This design was run with a modified .lib file in place of the original IHP SG13G2 PDK's. Gate delays, capacitances and power were changed (see the excerpt below), so these are not the results of the original IHP SG13G2. The PDK's .lef, .gds and wire RC files are unchanged.

### src/rtl/ifetch_buffer_if.sv
// Fetch-side bundle: I-cache request/response, redirect strobe and decode-side buffer head.
// Latency: pure wiring, adds none.
// Backpressure: request and head pop are valid/ready; responses and redirects cannot be stalled.
interface ifetch_buffer_if #(
    parameter int XLEN = 32
);
    logic            redir_i;
    logic [XLEN-1:0] redir_pc_i;

    logic            ic_req_valid_o;
    logic            ic_req_ready_i;
    logic [XLEN-1:0] ic_req_addr_o;

    logic            ic_rsp_valid_i;
    logic [XLEN-1:0] ic_rsp_data_i;

    logic            inst_valid_o;
    logic            inst_ready_i;
    logic [XLEN-1:0] inst_o;
    logic [XLEN-1:0] inst_pc_o;

    logic            err_o;

    // Fetch unit side
    modport master (
        input  redir_i,
        input  redir_pc_i,
        output ic_req_valid_o,
        input  ic_req_ready_i,
        output ic_req_addr_o,
        input  ic_rsp_valid_i,
        input  ic_rsp_data_i,
        output inst_valid_o,
        input  inst_ready_i,
        output inst_o,
        output inst_pc_o,
        output err_o
    );

    // Environment side (I-cache, decode, redirect source)
    modport slave (
        output redir_i,
        output redir_pc_i,
        input  ic_req_valid_o,
        output ic_req_ready_i,
        input  ic_req_addr_o,
        output ic_rsp_valid_i,
        output ic_rsp_data_i,
        input  inst_valid_o,
        output inst_ready_i,
        input  inst_o,
        input  inst_pc_o,
        input  err_o
    );
endinterface

### src/rtl/ifetch_buffer.sv
// Instruction fetch buffer: issues sequential I-cache requests and queues returned words for decode.
// Latency: a response is written at the edge and appears at the buffer head the next cycle (no bypass).
// Backpressure: requests are credit-gated (buffer slots + in-flight + pending drops); decode stalls via inst_ready_i.
module ifetch_buffer #(
    parameter int              XLEN      = 32,
    parameter int              DEPTH     = 4,
    parameter int              MAX_OUTST = 2,
    parameter logic [XLEN-1:0] RESET_PC  = XLEN'(32'h0000_0000)
) (
    input  logic            clk_i,
    input  logic            rst_i,
    ifetch_buffer_if.master bus
);
    // Pointer, occupancy and credit-sum widths. The sum width holds occ + outst + drop_cnt,
    // which is bounded by 2*DEPTH because outst + drop_cnt never exceeds MAX_OUTST <= DEPTH.
    localparam int PW = $clog2(DEPTH);
    localparam int CW = PW + 1;
    localparam int SW = CW + 1;

    typedef logic [PW-1:0] ptr_t;
    typedef logic [CW-1:0] cnt_t;
    typedef logic [SW-1:0] sum_t;

    localparam logic [XLEN-1:0] STEP = XLEN'(4);

    // Architectural state
    logic [XLEN-1:0] fpc;        // next address to request
    logic [XLEN-1:0] rpc;        // PC belonging to the next live response
    logic [XLEN-1:0] inst_mem [DEPTH];
    logic [XLEN-1:0] pc_mem   [DEPTH];
    ptr_t            head;
    ptr_t            tail;
    cnt_t            occ;        // buffered entries
    cnt_t            outst;      // live requests in flight
    cnt_t            drop_cnt;   // stale requests in flight whose responses must be discarded
    logic            err;

    // Per-cycle decode of the inputs against current state
    logic            redir;
    logic            rsp;
    sum_t            pending;    // every request still owed a response, live or stale
    sum_t            committed;  // buffer slots already promised
    logic            req_vld;
    logic            req_fire;
    logic            inst_vld;
    logic            pop;
    logic            rsp_owned;  // response matches some request in flight
    logic            rsp_drop;   // response belongs to a request issued before a redirect
    logic            push;       // response is live and gets written at the tail
    logic            rsp_stray;  // response with nothing in flight at all
    sum_t            drop_after;
    cnt_t            drop_redir;

    assign redir     = bus.redir_i;
    assign rsp       = bus.ic_rsp_valid_i;

    assign pending   = sum_t'(outst) + sum_t'(drop_cnt);
    assign committed = sum_t'(occ) + pending;

    // Credit rule: in-flight cap, and a guaranteed slot for every response that could be live.
    // Gated by rst_i so the request line stays low for the whole reset window.
    assign req_vld   = !rst_i && !redir
                     && (pending   < sum_t'(MAX_OUTST))
                     && (committed < sum_t'(DEPTH));
    assign req_fire  = req_vld && bus.ic_req_ready_i;

    assign inst_vld  = (occ != '0);
    assign pop       = inst_vld && bus.inst_ready_i && !redir;

    // Responses come back in request order, so stale ones (drop_cnt) are always ahead of live ones.
    assign rsp_owned = rsp && (pending != '0);
    assign rsp_drop  = rsp && (drop_cnt != '0);
    assign push      = rsp && (drop_cnt == '0) && (outst != '0) && !redir;
    assign rsp_stray = rsp && (pending == '0);

    // On a redirect every request still in flight becomes stale, minus the one answered this cycle.
    assign drop_after = pending - sum_t'(rsp_owned);
    assign drop_redir = cnt_t'(drop_after);

    // Outputs toward I-cache and decode
    assign bus.ic_req_valid_o = req_vld;
    assign bus.ic_req_addr_o  = fpc;
    assign bus.inst_valid_o   = inst_vld;
    assign bus.inst_o         = inst_vld ? inst_mem[head] : '0;
    assign bus.inst_pc_o      = inst_vld ? pc_mem[head]   : '0;
    assign bus.err_o          = err;

    // Fetch/response PCs, pointers and credit counters; redirect flushes everything and re-aims both PCs.
    always_ff @(posedge clk_i or posedge rst_i) begin
        if (rst_i) begin
            fpc      <= RESET_PC;
            rpc      <= RESET_PC;
            head     <= '0;
            tail     <= '0;
            occ      <= '0;
            outst    <= '0;
            drop_cnt <= '0;
        end else if (redir) begin
            fpc      <= bus.redir_pc_i;
            rpc      <= bus.redir_pc_i;
            head     <= '0;
            tail     <= '0;
            occ      <= '0;
            outst    <= '0;
            drop_cnt <= drop_redir;
        end else begin
            if (req_fire) begin
                fpc <= fpc + STEP;
            end
            if (push) begin
                tail <= tail + ptr_t'(1);
                rpc  <= rpc + STEP;
            end
            if (pop) begin
                head <= head + ptr_t'(1);
            end
            if (rsp_drop) begin
                drop_cnt <= drop_cnt - cnt_t'(1);
            end
            occ   <= occ + cnt_t'(push) - cnt_t'(pop);
            outst <= outst + cnt_t'(req_fire) - cnt_t'(push);
        end
    end

    // Sticky protocol error: a response arrived that no request can account for.
    always_ff @(posedge clk_i or posedge rst_i) begin
        if (rst_i) begin
            err <= 1'b0;
        end else if (rsp_stray) begin
            err <= 1'b1;
        end
    end

    // Entry storage written at the tail; reads are masked by occ so the array needs no reset.
    always_ff @(posedge clk_i) begin
        if (push) begin
            inst_mem[tail] <= bus.ic_rsp_data_i;
            pc_mem[tail]   <= rpc;
        end
    end

    // A live response must always find a free slot unless the head leaves in the same cycle.
    assert property (@(posedge clk_i) disable iff (rst_i) !(push && !pop && (occ == cnt_t'(DEPTH))));

    // Live plus stale requests can never exceed the in-flight cap.
    assert property (@(posedge clk_i) disable iff (rst_i) (pending <= sum_t'(MAX_OUTST)));

endmodule
### src/flat_wrapper.sv
// flat-port wrapper written by rule: the top's interface ports become plain ports
module ifetch_buffer_flat 
#(
    parameter int              XLEN      = 32,
    parameter int              DEPTH     = 4,
    parameter int              MAX_OUTST = 2,
    parameter logic [XLEN-1:0] RESET_PC  = XLEN'(32'h0000_0000)
)
  (clk_i, rst_i, bus_redir_i, bus_redir_pc_i, bus_ic_req_valid_o, bus_ic_req_ready_i, bus_ic_req_addr_o, bus_ic_rsp_valid_i, bus_ic_rsp_data_i, bus_inst_valid_o, bus_inst_ready_i, bus_inst_o, bus_inst_pc_o, bus_err_o);
  ifetch_buffer_if #(.XLEN(XLEN)) bus_i ();
  input  logic clk_i;
  input  logic rst_i;
  input wire logic [$bits(bus_i.redir_i)-1:0] bus_redir_i;
  input wire logic [$bits(bus_i.redir_pc_i)-1:0] bus_redir_pc_i;
  output wire logic [$bits(bus_i.ic_req_valid_o)-1:0] bus_ic_req_valid_o;
  input wire logic [$bits(bus_i.ic_req_ready_i)-1:0] bus_ic_req_ready_i;
  output wire logic [$bits(bus_i.ic_req_addr_o)-1:0] bus_ic_req_addr_o;
  input wire logic [$bits(bus_i.ic_rsp_valid_i)-1:0] bus_ic_rsp_valid_i;
  input wire logic [$bits(bus_i.ic_rsp_data_i)-1:0] bus_ic_rsp_data_i;
  output wire logic [$bits(bus_i.inst_valid_o)-1:0] bus_inst_valid_o;
  input wire logic [$bits(bus_i.inst_ready_i)-1:0] bus_inst_ready_i;
  output wire logic [$bits(bus_i.inst_o)-1:0] bus_inst_o;
  output wire logic [$bits(bus_i.inst_pc_o)-1:0] bus_inst_pc_o;
  output wire logic [$bits(bus_i.err_o)-1:0] bus_err_o;
  assign bus_i.redir_i = bus_redir_i;
  assign bus_i.redir_pc_i = bus_redir_pc_i;
  assign bus_ic_req_valid_o = bus_i.ic_req_valid_o;
  assign bus_i.ic_req_ready_i = bus_ic_req_ready_i;
  assign bus_ic_req_addr_o = bus_i.ic_req_addr_o;
  assign bus_i.ic_rsp_valid_i = bus_ic_rsp_valid_i;
  assign bus_i.ic_rsp_data_i = bus_ic_rsp_data_i;
  assign bus_inst_valid_o = bus_i.inst_valid_o;
  assign bus_i.inst_ready_i = bus_inst_ready_i;
  assign bus_inst_o = bus_i.inst_o;
  assign bus_inst_pc_o = bus_i.inst_pc_o;
  assign bus_err_o = bus_i.err_o;
  ifetch_buffer #(.XLEN(XLEN), .DEPTH(DEPTH), .MAX_OUTST(MAX_OUTST), .RESET_PC(RESET_PC)) u_core (.clk_i(clk_i), .rst_i(rst_i), .bus(bus_i));
endmodule
### config.mk
export PLATFORM = ihp-sg13g2
export DESIGN_NAME = ifetch_buffer_flat
export DESIGN_NICKNAME = d
export VERILOG_FILES = /design/src/rtl/ifetch_buffer_if.sv /design/src/rtl/ifetch_buffer.sv /design/src/flat_wrapper.sv
export SDC_FILE = /design/constraint.sdc
export NUM_CORES = 1
export LEC_CHECK = 0
export BUFFER_PORTS_ARGS = -buffer_cell sg13g2_buf_2
export CORE_UTILIZATION = 45
export CTS_CLUSTER_SIZE = 5
export DETAILED_ROUTE_END_ITERATION = 12
export LIB_FILES = /design/modified/sg13g2_stdcell_typ_1p20V_25C.lib
export PLACE_DENSITY = 0.69
export SLEW_MARGIN = 15
export SYNTH_ARGS = -nofsm -noshare
export SYNTH_HDL_FRONTEND = slang
export SYNTH_SLANG_ARGS = --single-unit
### constraint.sdc
create_clock -name clk_i -period 2.08 [get_ports clk_i]
set_clock_uncertainty 0.15 [all_clocks]
set_input_delay 0.104 -clock clk_i [delete_from_list [all_inputs] [get_ports clk_i]]
set_output_delay 0.104 -clock clk_i [all_outputs]
set_load 0.01 [all_outputs]
### ihp-sg13g2_excerpts/config.mk
# Some lines of ihp-sg13g2/config.mk
# The design's config.mk overrides what is set with ?=.
export DONT_USE_CELLS += \
sg13g2_lgcp_1 \
sg13g2_sighold \
sg13g2_slgcp_1 \
sg13g2_dfrbp_2
export MIN_ROUTING_LAYER    ?= Metal2
export MAX_ROUTING_LAYER    ?= Metal5
### ihp-sg13g2_excerpts/tech.lef
# Some lines of ihp-sg13g2/lef/sg13g2_tech.lef
LAYER Metal2
  TYPE ROUTING ;
  DIRECTION VERTICAL ;
  PITCH 0.48 ;
  WIDTH 0.20 ;
END Metal2
LAYER Metal3
  TYPE ROUTING ;
  DIRECTION HORIZONTAL ;
  PITCH 0.42 ;
  WIDTH 0.20 ;
END Metal3
LAYER Metal4
  TYPE ROUTING ;
  DIRECTION VERTICAL ;
  PITCH 0.48 ;
  WIDTH 0.20 ;
END Metal4
LAYER Metal5
  TYPE ROUTING ;
  DIRECTION HORIZONTAL ;
  PITCH 0.42 ;
  WIDTH 0.20 ;
END Metal5
# Some lines of ihp-sg13g2/lef/sg13g2_stdcell.lef
SITE CoreSite
  CLASS CORE ;
  SIZE 0.48 BY 3.78 ;
END CoreSite
### ihp-sg13g2_excerpts/setRC.tcl
# Some lines of ihp-sg13g2/setRC.tcl
# kohm/um and pF/um, for estimates until the routed wires are extracted.
set_layer_rc -layer Metal2 -resistance 2.53519E-03 -capacitance 1.69121E-04
set_layer_rc -layer Metal3 -resistance 1.54329E-03 -capacitance 1.82832E-04
set_layer_rc -layer Metal4 -resistance 6.31424E-04 -capacitance 1.66454E-04
set_layer_rc -layer Metal5 -resistance 6.84051E-04 -capacitance 8.57431E-05
set_wire_rc -signal -resistance 2.07259E-03 -capacitance 1.73072E-04
set_wire_rc -clock -resistance 2.48603E-03 -capacitance 1.44812E-04
### ihp-sg13g2_excerpts/modified/cells.lib
/* modified .lib (not the original values) */
/* Excerpt of the modified library that the flow read. Cells: for some kinds of gate, the type with
   the most total area after synthesis (run 1). It also covers part of the worst setup path after
   synthesis (run 1). Some of that path's arcs have their delay table, with only the index points
   near the path's slews and loads. Further tables are examples, with their first few index points
   only. Everything else is left out. */
/* /design/modified/sg13g2_stdcell_typ_1p20V_25C.lib (modified) */
library (sg13g2_stdcell_typ_1p20V_25C) {
  delay_model : table_lookup;
  capacitive_load_unit (1,pf);
  leakage_power_unit : "1pW";
  time_unit : "1ns";
  voltage_unit : "1V";
  nom_voltage : 1.2;
  power_lut_template (POWER_7x7ds1) {
    variable_1 : input_transition_time;
    variable_2 : total_output_net_capacitance;
  }
  lu_table_template (TIMING_DELAY_7x7ds1) {
    variable_1 : input_net_transition;
    variable_2 : total_output_net_capacitance;
  }
  power_lut_template (passive_POWER_7x1ds1) {
    variable_1 : input_transition_time;
  }
  cell (sg13g2_a22oi_1) {
    area : 10.8486;
    cell_leakage_power : 81.9304;
    pin (Y) {
      direction : "output";
      function : "!((A1*A2)+(B1*B2))";
      timing () {
        related_pin : "A1";
        timing_sense : negative_unate;
        timing_type : combinational;
        cell_rise (TIMING_DELAY_7x7ds1) {
          index_1 ("0.0186, 0.0966");
          index_2 ("0.001, 0.0234, 0.039");
          values ( \
            "0.0794907, 0.272758, 0.405339", \
            "0.120581, 0.321718, 0.454847" \
          );
        }
      }
    }
    pin (A1) {
      direction : "input";
      capacitance : 0.00254496;
    }
    pin (A2) {
      direction : "input";
      capacitance : 0.00253847;
    }
    pin (B1) {
      direction : "input";
      capacitance : 0.00249105;
    }
    pin (B2) {
      direction : "input";
      capacitance : 0.00247262;
    }
  }
  cell (sg13g2_and2_1) {
    area : 9.072;
    cell_leakage_power : 64.6767;
    pin (X) {
      direction : "output";
      function : "(A*B)";
      timing () {
        related_pin : "A";
        timing_sense : positive_unate;
        timing_type : combinational;
        cell_rise (TIMING_DELAY_7x7ds1) {
          index_1 ("0.0186, 0.0966");
          index_2 ("0.001, 0.0234, 0.039");
          values ( \
            "0.0928165, 0.189115, 0.250299", \
            "0.137882, 0.235543, 0.296621" \
          );
        }
      }
    }
    pin (A) {
      direction : "input";
      capacitance : 0.00177979;
    }
    pin (B) {
      direction : "input";
      capacitance : 0.00177528;
    }
  }
  cell (sg13g2_buf_1) {
    area : 7.2576;
    cell_leakage_power : 98.1821;
    pin (X) {
      direction : "output";
      function : "A";
      timing () {
        related_pin : "A";
        timing_sense : positive_unate;
        timing_type : combinational;
        cell_rise (TIMING_DELAY_7x7ds1) {
          index_1 ("0.0186, 0.0966");
          index_2 ("0.001, 0.0234, 0.039");
          values ( \
            "0.0417488, 0.0968646, 0.133468", \
            "0.0696984, 0.125352, 0.162015" \
          );
        }
        cell_fall (TIMING_DELAY_7x7ds1) {
          index_1 ("0.0186, 0.0966, 0.174");
          index_2 ("0.001, 0.0234");
          values ( \
            "0.0442666, 0.0906284", \
            "0.0718043, 0.119394", \
            "0.0885536, 0.13731" \
          );
        }
      }
      internal_power () {
        related_pin : "A";
        rise_power (POWER_7x7ds1) {
          index_1 ("0.0186, 0.0966");
          index_2 ("0.001, 0.0234");
          values ( \
            "0.0084002, 0.0090029", \
            "0.00800128, 0.00849529" \
          );
        }
      }
    }
    pin (A) {
      direction : "input";
      capacitance : 0.00156174;
    }
  }
  cell (sg13g2_buf_4) {
    area : 14.5152;
    pin (X) {
      direction : "output";
      function : "A";
      timing () {
        related_pin : "A";
        timing_sense : positive_unate;
        timing_type : combinational;
        cell_fall (TIMING_DELAY_7x7ds1) {
          index_1 ("0.0186, 0.0966");
          index_2 ("0.001, 0.0936");
          values ( \
            "0.0524535, 0.106383", \
            "0.0838699, 0.138646" \
          );
        }
      }
    }
    pin (A) {
      direction : "input";
      capacitance : 0.00255448;
    }
  }
  cell (sg13g2_dfrbpq_1) {
    area : 48.9888;
    cell_leakage_power : 382.887;
    pin (Q) {
      direction : "output";
      function : "IQ";
      timing () {
        related_pin : "CLK";
        timing_sense : non_unate;
        timing_type : rising_edge;
        cell_rise (TIMING_DELAY_7x7ds1) {
          index_1 ("0.0186, 0.0966");
          index_2 ("0.001, 0.0234");
          values ( \
            "0.236031, 0.33455", \
            "0.292763, 0.39215" \
          );
        }
      }
    }
    pin (CLK) {
      direction : "input";
      capacitance : 0.00296356;
      internal_power () {
        rise_power (passive_POWER_7x1ds1) {
          index_1 ("0.0186, 0.0966, 0.174");
          values ( \
            "0.0150236, 0.0144983, 0.0145342" \
          );
        }
      }
    }
    pin (D) {
      direction : "input";
      capacitance : 0.00151899;
    }
    pin (RESET_B) {
      direction : "input";
      capacitance : 0.00544273;
    }
    ff (IQ,IQN) {
      clear : "RESET_B'";
      clocked_on : "CLK";
      next_state : "D";
    }
  }
  cell (sg13g2_inv_1) {
    area : 5.4432;
    cell_leakage_power : 42.2121;
    pin (Y) {
      direction : "output";
      function : "!(A)";
      timing () {
        related_pin : "A";
        timing_sense : negative_unate;
        timing_type : combinational;
        cell_rise (TIMING_DELAY_7x7ds1) {
          index_1 ("0.0186, 0.0966, 0.174");
          index_2 ("0.001, 0.0234");
          values ( \
            "0.0205647, 0.0848969", \
            "0.0398334, 0.127379", \
            "0.0494593, 0.16103" \
          );
        }
      }
    }
    pin (A) {
      direction : "input";
      capacitance : 0.00243733;
    }
  }
  cell (sg13g2_mux2_1) {
    area : 18.144;
    cell_leakage_power : 172.437;
    pin (X) {
      direction : "output";
      function : "(!S*A0)+(S*A1)";
      timing () {
        related_pin : "A0";
        timing_sense : positive_unate;
        timing_type : combinational;
        cell_rise (TIMING_DELAY_7x7ds1) {
          index_1 ("0.0186, 0.0966");
          index_2 ("0.001, 0.0234");
          values ( \
            "0.0894269, 0.169364", \
            "0.129626, 0.209939" \
          );
        }
      }
      internal_power () {
        related_pin : "S";
        rise_power (POWER_7x7ds1) {
          index_1 ("0.0186, 0.0966, 0.174");
          index_2 ("0.001, 0.0234, 0.039");
          values ( \
            "0.0151582, 0.0157938, 0.0158397", \
            "0.0150057, 0.015609, 0.0157066", \
            "0.0149536, 0.0154387, 0.0155416" \
          );
        }
      }
    }
    pin (A0) {
      direction : "input";
      capacitance : 0.002002;
    }
    pin (A1) {
      direction : "input";
      capacitance : 0.00207692;
    }
    pin (S) {
      direction : "input";
      capacitance : 0.00363622;
    }
  }
  cell (sg13g2_nand3_1) {
    area : 9.072;
    cell_leakage_power : 44.4642;
    pin (Y) {
      direction : "output";
      function : "!(A*B*C)";
      timing () {
        related_pin : "C";
        timing_sense : negative_unate;
        timing_type : combinational;
        cell_rise (TIMING_DELAY_7x7ds1) {
          index_1 ("0.0186, 0.0966");
          index_2 ("0.001, 0.0234");
          values ( \
            "0.0329559, 0.100689", \
            "0.0648413, 0.146572" \
          );
        }
      }
    }
    pin (A) {
      direction : "input";
      capacitance : 0.00230382;
    }
    pin (B) {
      direction : "input";
      capacitance : 0.00240759;
    }
    pin (C) {
      direction : "input";
      capacitance : 0.00238334;
    }
  }
  cell (sg13g2_nand4_1) {
    area : 10.8864;
    pin (Y) {
      direction : "output";
      function : "!(A*B*C*D)";
      timing () {
        related_pin : "B";
        timing_sense : negative_unate;
        timing_type : combinational;
        cell_fall (TIMING_DELAY_7x7ds1) {
          index_1 ("0.0186, 0.0966, 0.174");
          index_2 ("0.001, 0.0234");
          values ( \
            "0.0747844, 0.261658", \
            "0.10196, 0.295286", \
            "0.121313, 0.327175" \
          );
        }
      }
    }
    pin (A) {
      direction : "input";
      capacitance : 0.00229682;
    }
    pin (B) {
      direction : "input";
      capacitance : 0.00240827;
    }
    pin (C) {
      direction : "input";
      capacitance : 0.00242326;
    }
    pin (D) {
      direction : "input";
      capacitance : 0.00239947;
    }
  }
  cell (sg13g2_nor2_1) {
    area : 7.2576;
    cell_leakage_power : 56.388;
    pin (Y) {
      direction : "output";
      function : "!(A+B)";
      timing () {
        related_pin : "A";
        timing_sense : negative_unate;
        timing_type : combinational;
        cell_rise (TIMING_DELAY_7x7ds1) {
          index_1 ("0.0186, 0.0966");
          index_2 ("0.001, 0.0234, 0.039");
          values ( \
            "0.0641803, 0.264563, 0.401925", \
            "0.100384, 0.312181, 0.450005" \
          );
        }
      }
    }
    pin (A) {
      direction : "input";
      capacitance : 0.00237173;
    }
    pin (B) {
      direction : "input";
      capacitance : 0.00227687;
    }
  }
  cell (sg13g2_o21ai_1) {
    area : 9.072;
    cell_leakage_power : 115.242;
    pin (Y) {
      direction : "output";
      function : "!((A1+A2)*B1)";
      timing () {
        related_pin : "A1";
        timing_sense : negative_unate;
        timing_type : combinational;
        cell_rise (TIMING_DELAY_7x7ds1) {
          index_1 ("0.0186, 0.0966, 0.174");
          index_2 ("0.001, 0.0234, 0.039");
          values ( \
            "0.0848887, 0.284006, 0.42035", \
            "0.121092, 0.325161, 0.461863", \
            "0.144633, 0.360382, 0.497585" \
          );
        }
      }
    }
    pin (A1) {
      direction : "input";
      capacitance : 0.00357384;
    }
    pin (A2) {
      direction : "input";
      capacitance : 0.00354104;
    }
    pin (B1) {
      direction : "input";
      capacitance : 0.00340221;
    }
  }
  cell (sg13g2_or4_1) {
    area : 14.5152;
    cell_leakage_power : 105.493;
    pin (X) {
      direction : "output";
      function : "(A+B+C+D)";
      timing () {
        related_pin : "C";
        timing_sense : positive_unate;
        timing_type : combinational;
        cell_fall (TIMING_DELAY_7x7ds1) {
          index_1 ("0.0186, 0.0966, 0.174");
          index_2 ("0.001, 0.0234, 0.039");
          values ( \
            "0.246032, 0.374258, 0.436115", \
            "0.28396, 0.413132, 0.474737", \
            "0.315582, 0.446017, 0.507698" \
          );
        }
      }
    }
    pin (A) {
      direction : "input";
      capacitance : 0.00243258;
    }
    pin (B) {
      direction : "input";
      capacitance : 0.00234732;
    }
    pin (C) {
      direction : "input";
      capacitance : 0.00231653;
    }
    pin (D) {
      direction : "input";
      capacitance : 0.00223935;
    }
  }
  cell (sg13g2_tiehi) {
    area : 7.2576;
    cell_leakage_power : 41.2269;
    pin (L_HI) {
      direction : "output";
      function : "1";
    }
  }
  cell (sg13g2_xnor2_1) {
    area : 14.5152;
    cell_leakage_power : 116.86;
    pin (Y) {
      direction : "output";
      function : "!(A^B)";
      timing () {
        related_pin : "A";
        timing_sense : non_unate;
        timing_type : combinational;
        cell_rise (TIMING_DELAY_7x7ds1) {
          index_1 ("0.0186, 0.0966");
          index_2 ("0.001, 0.0234");
          values ( \
            "0.0674512, 0.231155", \
            "0.101603, 0.271043" \
          );
        }
      }
    }
    pin (A) {
      direction : "input";
      capacitance : 0.0047223;
    }
    pin (B) {
      direction : "input";
      capacitance : 0.00427418;
    }
  }
}
The following results are with the modified .lib, not the original.
# Cells and area after synthesis (run 1), for the excerpt's cell types
[synth_cell_usage]
columns = ["cell_type", "n", "total_area_um2"]
rows = [
  ["dfrbpq_1", 332, 16264.3],
  ["mux2_1", 269, 4880.7],
  ["buf_1", 97, 704.0],
  ["and2_1", 76, 689.5],
  ["o21ai_1", 62, 562.5],
  ["nand3_1", 57, 517.1],
  ["buf_4", 21, 304.8],
  ["nand4_1", 24, 261.3],
  ["a22oi_1", 24, 260.4],
  ["nor2_1", 34, 246.8],
  ["inv_1", 33, 179.6],
  ["xnor2_1", 12, 174.2],
  ["or4_1", 11, 159.7],
  ["tiehi", 1, 7.3],
  ["other types (21)", 311, 4962.4],
  ["total", 1364, 30174.4],
]

# Worst setup path after synthesis (run 1), arc by arc
# Ideal clock, no wire load.
[synth_launch]
path_type = "flip-flop to flip-flop"
launch_clock_arrival_ns = 0.0000
[synth_arcs]
columns = ["cell_type", "arc", "edge_in_out", "in_slew_ns", "fanout", "load_cap_pF", "arc_delay_ns", "out_arrival_ns"]
rows = [
  ["dfrbpq_1", "CLK to Q", "rise to rise", 0.0000, 2, 0.0116, 0.2690, 0.2690],
  ["buf_1", "A to X", "rise to rise", 0.0872, 8, 0.0192, 0.1116, 0.3805],
  ["nand4_1", "B to Y", "rise to fall", 0.0738, 1, 0.0015, 0.0987, 0.4792],
  ["buf_1", "A to X", "fall to fall", 0.0656, 5, 0.0118, 0.0836, 0.5628],
  ["or3_1", "A to X", "fall to fall", 0.0394, 1, 0.0024, 0.2146, 0.7774],
  ["buf_4", "A to X", "fall to fall", 0.0488, 7, 0.0284, 0.0807, 0.8580],
  ["or4_1", "C to X", "fall to fall", 0.0312, 1, 0.0024, 0.2605, 1.1185],
  ["buf_4", "A to X", "fall to fall", 0.0604, 5, 0.0157, 0.0780, 1.1964],
  ["or4_1", "C to X", "fall to fall", 0.0239, 1, 0.0023, 0.2560, 1.4524],
  ["nand3_1", "C to Y", "fall to rise", 0.0596, 1, 0.0015, 0.0514, 1.5039],
]
[synth_path_end]
arrival_ns = 1.5039
required_time_ns = 1.7475
slack_ns = 0.2436

The following results are with the modified .lib, not the original.
==> flow_results.org, run 1 <==
** Placement
- The wire-length estimate of the detail-placed layout is 43900 um.
- Post-Place Cell Area :: between 30000 and 40000 sq um
- Buffers placed on the I/O ports in this run total between 150 and 200.
- Routability-driven placement finished with a final weighted congestion of about 0.53.
- After detailed placement, the design holds a cell count of ~1800.

** Pwr
- Per report_power, the clock group accounts for between 40% and 50% of the total.
- The analysis attributes to cell leakage a power of ~1500 nW.
- Sequential cells account for about 48% of the total power.
- The analysis attributes to net switching a power of 0.00310 W.
- Net switching is between 10% and 20% of the power.
- Worst-case vdd ir drop :: 13.4 mV
- PwrDens :: 692 nW/um^2
- Combinational power share :: approximately 7.6%
- Design internal power :: about 0.024 W

** STA
- The hold violation count in the final report is 0.
- Worst slack on hold paths :: between 40 and 50 ps
- The clock period could shrink to ~2000 ps.
- Setup-violating endpoint count in the final report :: 0
- Setup total negative slack on the finished layout was measured at 0 ps.
- For the pin with the worst max-slew slack, the measured transition is around 330 ps.
- Max frequency :: 0.499 GHz
- Max transition margin :: 86.7%
- The count of final max-slew check failures is 0.
- Of the available clock period, the critical path in the final layout requires a little over nine tenths.
- Max-fanout violation count :: 1

** Floorplanning
- Area inside the core boundary :: about 66000 sq um
- Number of top-level pins :: ~170
- Measured along the x axis, the die boundary spans approximately 290 um.
- Floorplan die height :: around 290 um
- Tap insertion was completed with 0 tapcells.
- Initial core utilization :: roughly 45%
- The die covers roughly 86000 sq um.
- The floorplan has between 60 and 70 rows.

** Critical path
- Kind of start point of the critical path :: flip-flop
- For this design, the slowest cell found on the critical path is nor3_1.
- Logic depth of the worst register-to-register path :: 7
- On the worst path, the slowest cell contributes a delay of between 300 and 400 ps.
- Required time at the worst-slack endpoint :: 1990 ps
- Walking the worst path, the cells encountered are nor3_1 > nor4_2 > nor2_1 > buf_1 > buf_1 > a21oi_1 > o21ai_1.
- The critical path is of the flip-flop to flip-flop type.
- Highest fanout seen on the critical path :: 6
- CP Capture Type :: flip-flop
- Arrival time worst endpoint :: approximately 1900 ps
- Most repeated library cell on the critical path :: buf_1

** Global routing
- Antenna violations before repair :: 0
- Wire length of the first global-routing pass :: 91700 um
- For this run, the total global-route usage over all layers was measured as 9.00%.
- Entering global routing, the biggest net connects 17 pins.
- Summed over all layers, the global routing overflow is 0.
- Number of global-route vias before repair :: between 10000 and 15000

** Drt
- Initial DRT Pass Iterations :: 4
- Total wire length :: around 60000 um
- In this run the remaining antenna-violating nets after routing total 0.
- Remaining design rule violation count :: 0
- Using the TritonRoute via totals, the vias-per-cell ratio works out to ~6.0.
- After the first detailed-routing iteration, the DRC count stood at around 670.
- Total vias in the final route :: 12000
- WL per Instance :: a little under 30 um

** Synth
- In this run, synthesis produced a sequential element count of approximately 330.
- After synthesis, the cell types taking the most area are dfrbpq_1 (54%), mux2_1 (16%), mux4_1 (8.1%), buf_1 (2.3%), and2_1 (2.3%).
- Number of warnings reported in the yosys synthesis log :: 1
- Sequential-to-total area share from yosys stat :: between 50% and 60%
- Synthesis produced a netlist whose cell count is roughly 1400.
- Ranked by instance count, the synthesized netlist is headed by dfrbpq_1 (332), mux2_1 (269), buf_1 (97).
- Avg Inst Size Synth :: approximately 22 sq um
- Cell taking the most area after synthesis :: dfrbpq_1
- Summed over its instances, the top area cell type makes up about 54% of the synthesized netlist area.
- Unique cell type count in the Yosys netlist :: 35
- For this run, the leading register cell type out of synthesis is dfrbpq_1.
- Most repeated cell in the gate-level netlist after synthesis :: dfrbpq_1
- Area of the mapped netlist :: 30200 sq um

** Clocking
- The H-tree was split into 4 levels.
- Deepest clock path buffer count :: 3
- The clock drives 332 sinks.
- Total CTS buffers :: between 80 and 90
- CTS tree :: built
- At the later pin of the worst-skew pair, clock insertion delay measures approximately 280 ps.
- Root buffer selected by CTS :: buf_8
- Clock-pin slew of the registers on the worst-case setup and hold paths :: ~20 ps

** Cells and area
- Area growth syn-to-layout :: 30.0%
- Antenna cells :: 0
- In the final layout, the share of cells above drive strength 1 is around 16%.
- Finished Cell Area :: a little under 40000 sq um
- Number of standard cells in the final layout excluding fillers :: ~2000
- Net count reported at finish :: ~2100

** Outcome
- Failing checks :: max-fanout violations
- The flow ran to the end, but the final reports show violations.

** Hold path
- The worst hold path was traced through 3 stages.
- The path class of the tightest hold or removal check is input port to flip-flop.

** Run
- Maximum Capacitance Violations :: 0
## timing repair
item | in CTS | in global routing
hold buffers | 63 | 0
setup buffers | 0 | 11
resized for setup | 1 | 37
setup endpoints to repair | 1 | 195
pin swaps | 0 | 8
endpoints found under the hold margin | 184 | 0
## flip-flops by register name (all words and copies together) (netlist names)
signal and cells:
u_core.occ 3, u_core.tail 2, u_core.inst_mem 128, u_core.drop_cnt 3, u_core.pc_mem 128, u_core.bus.ic_req_addr_o 31, u_core.outst 3, u_core.head 2
u_core.rpc 31, u_core.bus.err_o 1
## stage by stage
step           util [%]  setup WS [ps]  power (W)
5_1_grt            59.1          -52.1     0.0277
3_5_place_dp       50.6           23.4     0.0150
6_report           59.1           77.4     0.0271
2_1_floorplan         -            244     0.0145
3_3_place_gp       50.6           66.6     0.0149
4_1_cts            58.7           22.4     0.0272
## worst max-delay path, delay by kind of cell, from the launching register on
| kind | cells | cell delay, ps |
|---|---|---|
| AND/OR/NAND/NOR | 3 | 780 |
| buffers and inverters | 2 | 300 |
| flip-flops | 1 | 320 |
| AO/OA/AOI/OAI | 2 | 240 |
## routing by layer
metal,track usage [%],vias up,wire [um]
Metal1,-,6204,-
Metal2,22.3,5494,32100
Metal3,14.4,252,26100
Metal4,0.0842,4,1470
Metal5,0,-,51
## path summary, 6_finish.rpt
kind / slack (ps) / endpoint / start
worst max-delay path: 80 / u_core.rpc[4]$_DFFE_PP0P_ / u_core.outst[1]$_DFF_PP0_
worst min-delay path: 40 / u_core.rpc[21]$_DFFE_PP0P_ / bus_redir_pc_i[21]
worst max register to register: 80 / u_core.rpc[4]$_DFFE_PP0P_ / u_core.outst[1]$_DFF_PP0_
worst min register to register: 280 / u_core.pc_mem[1][29]$_DFFE_PP_ / u_core.pc_mem[1][29]$_DFFE_PP_
max in group asynchronous: 930 / u_core.rpc[16]$_DFFE_PP0P_ / rst_i
min in group asynchronous: 310 / u_core.drop_cnt[1]$_DFFE_PP0P_ / rst_i
## cell families (layout without fill, tap and decap cells)
family	after synthesis	in the layout	share of synthesized area, %
AO/OA/AOI/OAI	122	122	3.99
XOR/XNOR	15	15	0.722
buffers and inverters	189	571	5.39
flip-flops	332	332	53.9
multiplexers	333	333	24.3
other	1	256	0.0241
AND/OR/NAND/NOR	372	372	11.7
## cell type report
| class | count | area (sq um) |
|---|---|---|
| Clock buffer | 97 | 4380 |
| Clock inverter | 1 | 10.9 |
| Fill cell | 3230 | 27200 |
| Inverter | 33 | 181 |
| Multi-Input combinational cell | 842 | 12300 |
| Sequential cell | 332 | 16300 |
| Tie cell | 256 | 1860 |
| Timing Repair Buffer | 440 | 4210 |
## layout by cell type (no fill, tap or decap), drive strengths merged, types with 11 or more instances in the layout
| cell type | instances |
|---|---|
| buf | 474 |
| dfrbpq | 332 |
| mux2 | 269 |
| tiehi | 256 |
| and2 | 76 |
| nand2 | 66 |
| mux4 | 64 |
| dlygate4sd3 | 63 |
| o21ai | 62 |
| nand3 | 57 |
| nor2 | 35 |
| inv | 34 |
| nor3 | 26 |
| nand4 | 24 |
| a22oi | 24 |
| a21oi | 23 |
| nor2b | 17 |
| nor4 | 15 |
| nand2b | 13 |
| xnor2 | 12 |
| or4 | 11 |
## power groups by stage
stage | clock (W) | sequential, W | combinational [W]
floorplan | 0 | 0.0130 | 0.00154
global placement | 0 | 0.0130 | 0.00188
detailed placement | 0 | 0.0131 | 0.00191
CTS | 0.0121 | 0.0130 | 0.00203
global route | 0.0124 | 0.0130 | 0.00222
finish | 0.0121 | 0.0130 | 0.00206
Power figures use the tool's default switching activity.
==> inputs of run 2 (changes only) <==
- clock period: 2.08 -> 1.65 ns (I/O delays scaled with it)
The following results are with the modified .lib, not the original.
==> run 2 against run 1 <==
The run ends with max-fanout violations, negative setup slack unresolved. Count of clock-buffer cells in the layout grew 10. Critical path depth is 5 higher. Non-clock buffer count is 187 higher. Total power up 28%. Register-to-register slack worse by 290 ps. Setup slack worse by 290 ps. Via count rose by 7.7%. Largest cell class unchanged. Highest routed layer unchanged.
==> flow_results.org, run 2 (synthesis results as in run 1) <==
** Clocking
- Deepest clock path buffer count :: 3 (unchanged)
- Clock-pin slew of the registers on the worst-case setup and hold paths :: 20 ps (about the same)
- The tree is rooted in a buf_8.
- TritonCTS built the clock tree.
- The clock insertion delay at the later pin of the skew report was 290 ps (about the same).
- The total clock buffers created by CTS was 84 (unchanged).
- Deepest level of the CTS H-tree :: 4 (unchanged)
- Number of clock sinks seen by CTS :: 332 (unchanged)

** STA
- Time the worst path needs with I/O delays and setup :: 1860 ps (-143 ps)
- Max frequency :: 0.538 GHz (+7.7%)
- Setup-violating endpoint count in the final report :: 307 (+307)
- Worst slack on hold paths :: 47.9 ps (+7.76 ps)
- The final clock period utilization by the worst path was 113% (+16 points).
- The setup slack of the critical path after layout was -210 ps (-287 ps).
- The count of final max-slew check failures is 0 (unchanged).
- Setup repair after global routing could not meet its margin everywhere.
- The max-fanout violation count is 1 (unchanged).
- Least-Margin Pin Slew :: 281 ps (-51.0 ps)
- The normalized max-slew margin was 88.8% (+2.0 points).
- The hold violation count in the final report is 0 (unchanged).

** Pwr
- Leakage dissipation :: 1380 nW (-6.0%)
- Worst-case vdd ir drop :: 11.3 mV (-16%)
- The power per cell area was 794 nW/um^2 (+15%).

** Floorplanning
- Number of well-tap cells placed :: 0 (unchanged)
- The count of pins on the block boundary was 169 (unchanged).
- Overall die width :: 294 um (unchanged)
- # rows :: 68 (unchanged)
- The initial core utilization was 45.5% (unchanged).
- Floorplan die height :: 294 um (unchanged)
- Area inside the core boundary :: 66400 sq um (unchanged)
- Die Outline Area :: 86400 sq um (unchanged)

** Drt
- Total vias in the final route :: 12900 (+7.7%)
- The total length of routed wires is 66000 um (+10%).
- DRT antenna net count :: 0 (unchanged)
- The length of the first detailed-routing pass in iterations was 4 (unchanged).
- The average wire per standard cell is 30.0 um (+0.58%).
- Remaining design rule violation count :: 0 (unchanged)
- The detailed router's first-iteration violation count was 667 (+0.30%).
- The per-cell via count in the routed design came to 5.86 (-1.9%).

** Critical path
- The buffering stage count on the worst path with inverters included is 7 (+5).
- The data arrival at the endpoint of the critical path is 1810 ps (-100 ps).
- The critical-path maximum fanout came to 8 (+2).
- The maximum cell stage delay along the critical path is 260 ps (-70 ps).
- Slowest cell on crit path :: dfrbpq_1
- CP Capture Type :: flip-flop
- Kind of start point of the critical path :: flip-flop
- The required time of the critical path came to 1600 ps (-390 ps).
- Grouping stages by cell kind, the critical path spends the most delay in buffers and inverters.
- By startpoint and endpoint, the worst setup path is classified as flip-flop to flip-flop.
- CP cell instances :: nand2b_1 > or4_1 > buf_2 > buf_8 > nor2_2 > buf_1 > nand3_1 > buf_2 > buf_16 > buf_1 > buf_8 > mux2_1

** Cells and area
- The number of inserted diodes is 0 (unchanged).
- Largest registers :: u_core.inst_mem: 128 flops, u_core.pc_mem: 128 flops
- Leaving out fill and tap cells, the most frequent cell in the layout is dfrbpq_1.
- Share of cells above drive strength 1 :: 23.5% (+7.4 points)
- The number of nets at the end of the flow came to 2246 (+9.1%).
- Core utilization of the finished layout :: 66.1% (+7.1 points)
- The non-filler instance count after layout is 2198 (+9.8%).
- Finished Cell Area :: 43900 sq um (+12%)
- Final-layout fill cell count :: 2783 (-14%)
- Compared with the post-synthesis result, the final layout area differs by 45.5%.
- Commonest non-fill, non-tap cells in the layout :: dfrbpq_1 (321), mux2_1 (269), tiehi (256)

** Outcome
- The checks that failed: max-fanout violations, negative setup slack.
- Run status :: finished, violations left

** Global routing
- Number of global-route vias before repair :: 13300 (+3.3%)
- Wire length of the first global-routing pass :: 97800 um (+6.7%)
- The largest net degree at the start of global routing was 17 (unchanged).
- The global router's overall resource usage came to 9.67% (+0.67 points).
- The sum of overflow across all layers after global routing was 0 (unchanged).
- Antenna violations before repair :: 0 (unchanged)

** Run
- The max-cap violation count was 0 (unchanged).

** Placement
- The estimated wirelength of the detail-placed design came to 44800 um (+2.1%).
- Post-Place Cell Area :: 34300 sq um (+2.2%)
- Port Buf Inserts :: 168 (unchanged)
- Dpl cells :: 1915 (+4.6%)
- The final weighted congestion in routability-driven placement was 0.516 (-2.0%).
- The pre-CTS worst setup slack was -295 ps (-318 ps).

** Hold path
- In this run the worst hold path is classified as input port to flip-flop.
## run 2: cell count changes in the layout (fill, tap and decap cells not counted), moves of 12 or more
cell and change:
buf_8 +59, buf_16 +51, buf_1 +47, buf_2 +28
a21oi_1 -12, a21oi_2 +12
## run 2: through the flow
step	TNS [ps]	power, W
2_1_floorplan	-11830	0.0183
3_3_place_gp	-51490	0.0189
3_5_place_dp	-55770	0.0190
4_1_cts	-34030	0.0347
5_1_grt	-62650	0.0355
6_report	-33020	0.0348
## run 2: worst reg2reg max path, delay by kind of cell, from the launching register on
family | cells | stage delay, ps
simple gates | 4 | 550
buf+inv | 7 | 570
flops | 1 | 260
mux | 1 | 150
## run 2: timing repair
item,CTS,global route
setup buffers,80,70
setup endpoints to repair,378,390
hold buffers,64,0
pin swaps,68,71
gates resized for setup,276,142
endpoints found under the hold margin,187,0
## run 2: area by class of cell
class,count,area [sq um],share of cell area [%]
flip-flops and latches,332,16300,37.1
multi-input cells,842,12500,28.5
clock buffers,107,4450,10.1
inverters,33,181,0.413
clock inverters,1,10.9,0.0248
tie cells,256,1860,4.23
repair buffers,627,8620,19.6
## run 2: path summary, 6_finish.rpt
| path | start | to | slack (ps) | cells after the start |
|---|---|---|---|---|
| worst min-delay path | bus_redir_i | u_core.drop_cnt[0]$_DFFE_PP0P_ | 50 | 4 |
| worst max register to register | u_core.drop_cnt[0]$_DFFE_PP0P_ | u_core.pc_mem[3][31]$_DFFE_PP_ | -210 | 12 |
| worst max-delay path | u_core.drop_cnt[0]$_DFFE_PP0P_ | u_core.pc_mem[3][31]$_DFFE_PP_ | -210 | 12 |
| max in group asynchronous | rst_i | u_core.rpc[19]$_DFFE_PP0P_ | 590 | 5 |
| min in group asynchronous | rst_i | u_core.occ[0]$_DFF_PP0_ | 280 | 3 |
| worst min register to register | u_core.pc_mem[0][16]$_DFFE_PP_ | u_core.pc_mem[0][16]$_DFFE_PP_ | 280 | 1 |
## run 2: power breakdown
part / switching [W] / total, W / internal, W
registers: 0.000236 / 0.0164 / 0.0162
clock network: 0.00282 / 0.0154 / 0.0125
logic: 0.00100 / 0.00309 / 0.00209
total: 0.00406 / 0.0348 / 0.0308
## run 2: per-layer routing
layer | global-route usage (%) | routed length [um] | up-vias
Metal3 | 14.9 | 27300 | 328
Metal4 | 0.144 | 1900 | 4
Metal2 | 24.6 | 36700 | 5953
Metal5 | 0 | 37 | -
Metal1 | - | - | 6595
==> inputs of run 3 (changes only) <==
- RECOVER_POWER: not set -> 100
The following results are with the modified .lib, not the original.
==> run 3 against run 2 <==
The run still ends with max-fanout violations, negative setup slack unresolved. Critical endpoint unchanged. Combinational power is essentially flat. Setup slack got worse by 0.65 ps. Via count grew 0.62%. Critical path depth is the same. Utilization down 0.14 points. Maximum frequency is essentially flat.
==> flow_results.org, run 3 (synthesis results as in run 1) <==
** Drt
- The detailed router's first-iteration violation count came to 680 (+1.9%).
- Via-per-instance ratio :: 5.90 (+0.62%)
- The antenna violation net count after detailed routing is 0 (unchanged).
- The average wire per standard cell is 30.0 um (about the same).
- The detailed-route via count came to 13000 (+0.62%).
- Remaining design rule violation count :: 0 (unchanged)
- Total wire length :: 65900 um (about the same)
- The length of the first detailed-routing pass in iterations came to 5 (+1).

** Critical path
- The worst setup path is of the flip-flop to flip-flop kind.
- Critical path launch point :: u_core.drop_cnt[0]$_DFFE_PP0P_
- The worst setup path is captured at a flip-flop.
- Kind of start point of the critical path :: flip-flop
- Required time at the worst-slack endpoint :: 1600 ps (about the same)
- The critical-path maximum fanout was 8 (unchanged).
- The data arrival at the endpoint of the critical path is 1810 ps (about the same).
- Launch instance of the worst register-to-register path :: u_core.drop_cnt[0]$_DFFE_PP0P_

** Clocking
- Clock-pin slew of the registers on the worst-case setup and hold paths :: 20 ps (about the same)
- Root buffer selected by CTS :: buf_8
- The H-tree depth reported by CTS is 4 (unchanged).
- Total CTS buffers :: 84 (unchanged)
- TritonCTS built the clock tree.
- Clk Latency, worst-skew pair :: 290 ps (about the same)
- The number of sinks handled by clock tree synthesis came to 332 (unchanged).
- The maximum root-to-sink buffer count came to 3 (unchanged).

** Global routing
- The Metal4 demand-to-capacity share in global routing came to 0.144% (unchanged).
- Wire length of the first global-routing pass :: 97800 um (unchanged)
- Metal2 capacity usage during global routing :: 24.6% (unchanged)
- Number of global-route vias before repair :: 13300 (unchanged)
- The sum of overflow across all layers after global routing was 0 (unchanged).
- In this run the most used layer during global routing was Metal2.
- The largest net degree at the start of global routing came to 17 (unchanged).
- The initial antenna violation count came to 0 (unchanged).
- The global-route Metal3 utilization came to 14.9% (unchanged).
- Overall global routing resource usage :: 9.67% (unchanged)

** Outcome
- Run status :: finished, violations left
- The final reports fail on max-fanout violations, negative setup slack.

** Cells and area
- The library cell used most frequently in the layout, excluding fill and tap cells, is dfrbpq_1.
- The area of the multi-input gates is 12500 sq um (about the same).
- The number of inserted diodes was 0 (unchanged).
- Register cell area after layout :: 16300 sq um (about the same)
- Area growth syn-to-layout :: 45.2%
- In the layout the commonest cells are dfrbpq_1 (323), mux2_1 (269), buf_1 (258).
- The share of final-layout standard cells stronger than drive strength 1 was 21.5% (-2.0 points).
- The final instance area was 43800 sq um (-0.21%).
- The number of nets at the end of the flow is 2246 (unchanged).
- Largest registers :: u_core.inst_mem: 128 flops, u_core.pc_mem: 128 flops
- The count of filler cells inserted in the layout came to 2808 (+0.90%).

** Pwr
- The largest voltage drop on the vdd net came to 11.3 mV (about the same).
- The total power consumption of the routed design is 0.0348 W (-0.11%).
- The standby leakage power was 1380 nW (about the same).
- The power per cell area is 794 nW/um^2 (+0.10%).

** STA
- Count of pins over their slew limit :: 0 (unchanged)
- Least-Margin Pin Slew :: 264 ps (-17.1 ps)
- Setup repair after global routing could not meet its margin everywhere.
- Fraction of the cycle the final worst path needs :: 113% (about the same)
- Max frequency :: 0.538 GHz (about the same)
- The final total negative setup slack is -34040 ps (-1030 ps).
- The hold violation count in the final report is 0 (unchanged).
- Time the worst path needs with I/O delays and setup :: 1860 ps (+0.649 ps)
- The worst hold-check slack was 50.8 ps (+2.91 ps).
- Final Worst Setup Slack :: -210 ps (-0.649 ps)
- Max-fanout violation count :: 1 (unchanged)
- The normalized max-slew margin is 89.5% (+0.68 points).
- The number of setup violations in the final report was 329 (+7.2%).

** Floorplanning
- The overall die area came to 86400 sq um (unchanged).
- The initial core utilization was 45.5% (unchanged).
- The number of rows created at floorplan came to 68 (unchanged).
- The count of pins on the block boundary was 169 (unchanged).
- Floorplan die height :: 294 um (unchanged)
- The die width is 294 um (unchanged).
- Number of well-tap cells placed :: 0 (unchanged)
- Area inside the core boundary :: 66400 sq um (unchanged)

** Placement
- Post-Place Cell Area :: 34300 sq um (unchanged)
- Routability Congestion :: 0.516 (unchanged)
- The count of buffers from port buffering came to 168 (unchanged).
- The estimated wirelength of the detail-placed design came to 44800 um (unchanged).

** Hold path
- Worst min-delay path startpoint :: bus_redir_pc_i[21]
- The min-delay analysis places its worst path in the category input port to flip-flop.

** Run
- Maximum Capacitance Violations :: 0 (unchanged)
run 3: layer usage:
metal	wire length, um	vias to the layer above
Metal4	2210	0
Metal3	27400	372
Metal5	0	-
Metal2	36300	5995
Metal1	-	6593
run 3: what timing repair did:
action                                  4_1_cts  5_1_grt
setup buffers                                80       70
pin swaps                                    68       71
resized for setup                           276      142
hold buffers                                 64        0
hold endpoints to repair                    187        0
endpoints found under the setup margin      378      390
run 3: power breakdown:
group	internal, W	switching (W)	total, W
registers	0.0162	0.000235	0.0164
logic	0.00206	0.000999	0.00306
clock network	0.0125	0.00282	0.0154
run 3: critical path, cell delays in order (launching register included):
cell and delay, ps:
dfrbpq_1 260, nand2b_1 110, or4_1 240, buf_2 90, buf_8 60, nor2_2 130
buf_1 80, nand3_1 70, buf_2 110, buf_16 80, buf_1 80, buf_8 70
mux2_1 150
run 3: cell type report:
cell class              instances  share of cell area [%]
tie cells                     256                    4.24
inverters                      33                   0.410
clock buffers                 107                    10.2
multi-input cells             842                    28.5
repair buffers                627                    19.5
flip-flops and latches        332                    37.2
clock inverters                 1                  0.0248
run 3: path summary, 6_finish.rpt:
path,endpoint,slack [ps],cells after the start
worst max-delay path,u_core.pc_mem[3][31]$_DFFE_PP_,-210,12
worst min-delay path,u_core.rpc[21]$_DFFE_PP0P_,50,3
worst max register to register,u_core.pc_mem[3][31]$_DFFE_PP_,-210,12
worst min register to register,u_core.pc_mem[0][16]$_DFFE_PP_,290,1
max in group asynchronous,u_core.rpc[31]$_DFFE_PP0P_,470,5
min in group asynchronous,u_core.occ[0]$_DFF_PP0_,380,3
run 3: per-stage QoR:
stage	worst slack, ps	utilization, %	instances
after global placement	-288	51.7	1915
final	-210	66.0	2198
after detailed placement	-295	51.7	1915
after global routing	-290	66.0	2198
after CTS	-173	64.2	2149
after floorplan	-147	-	1619
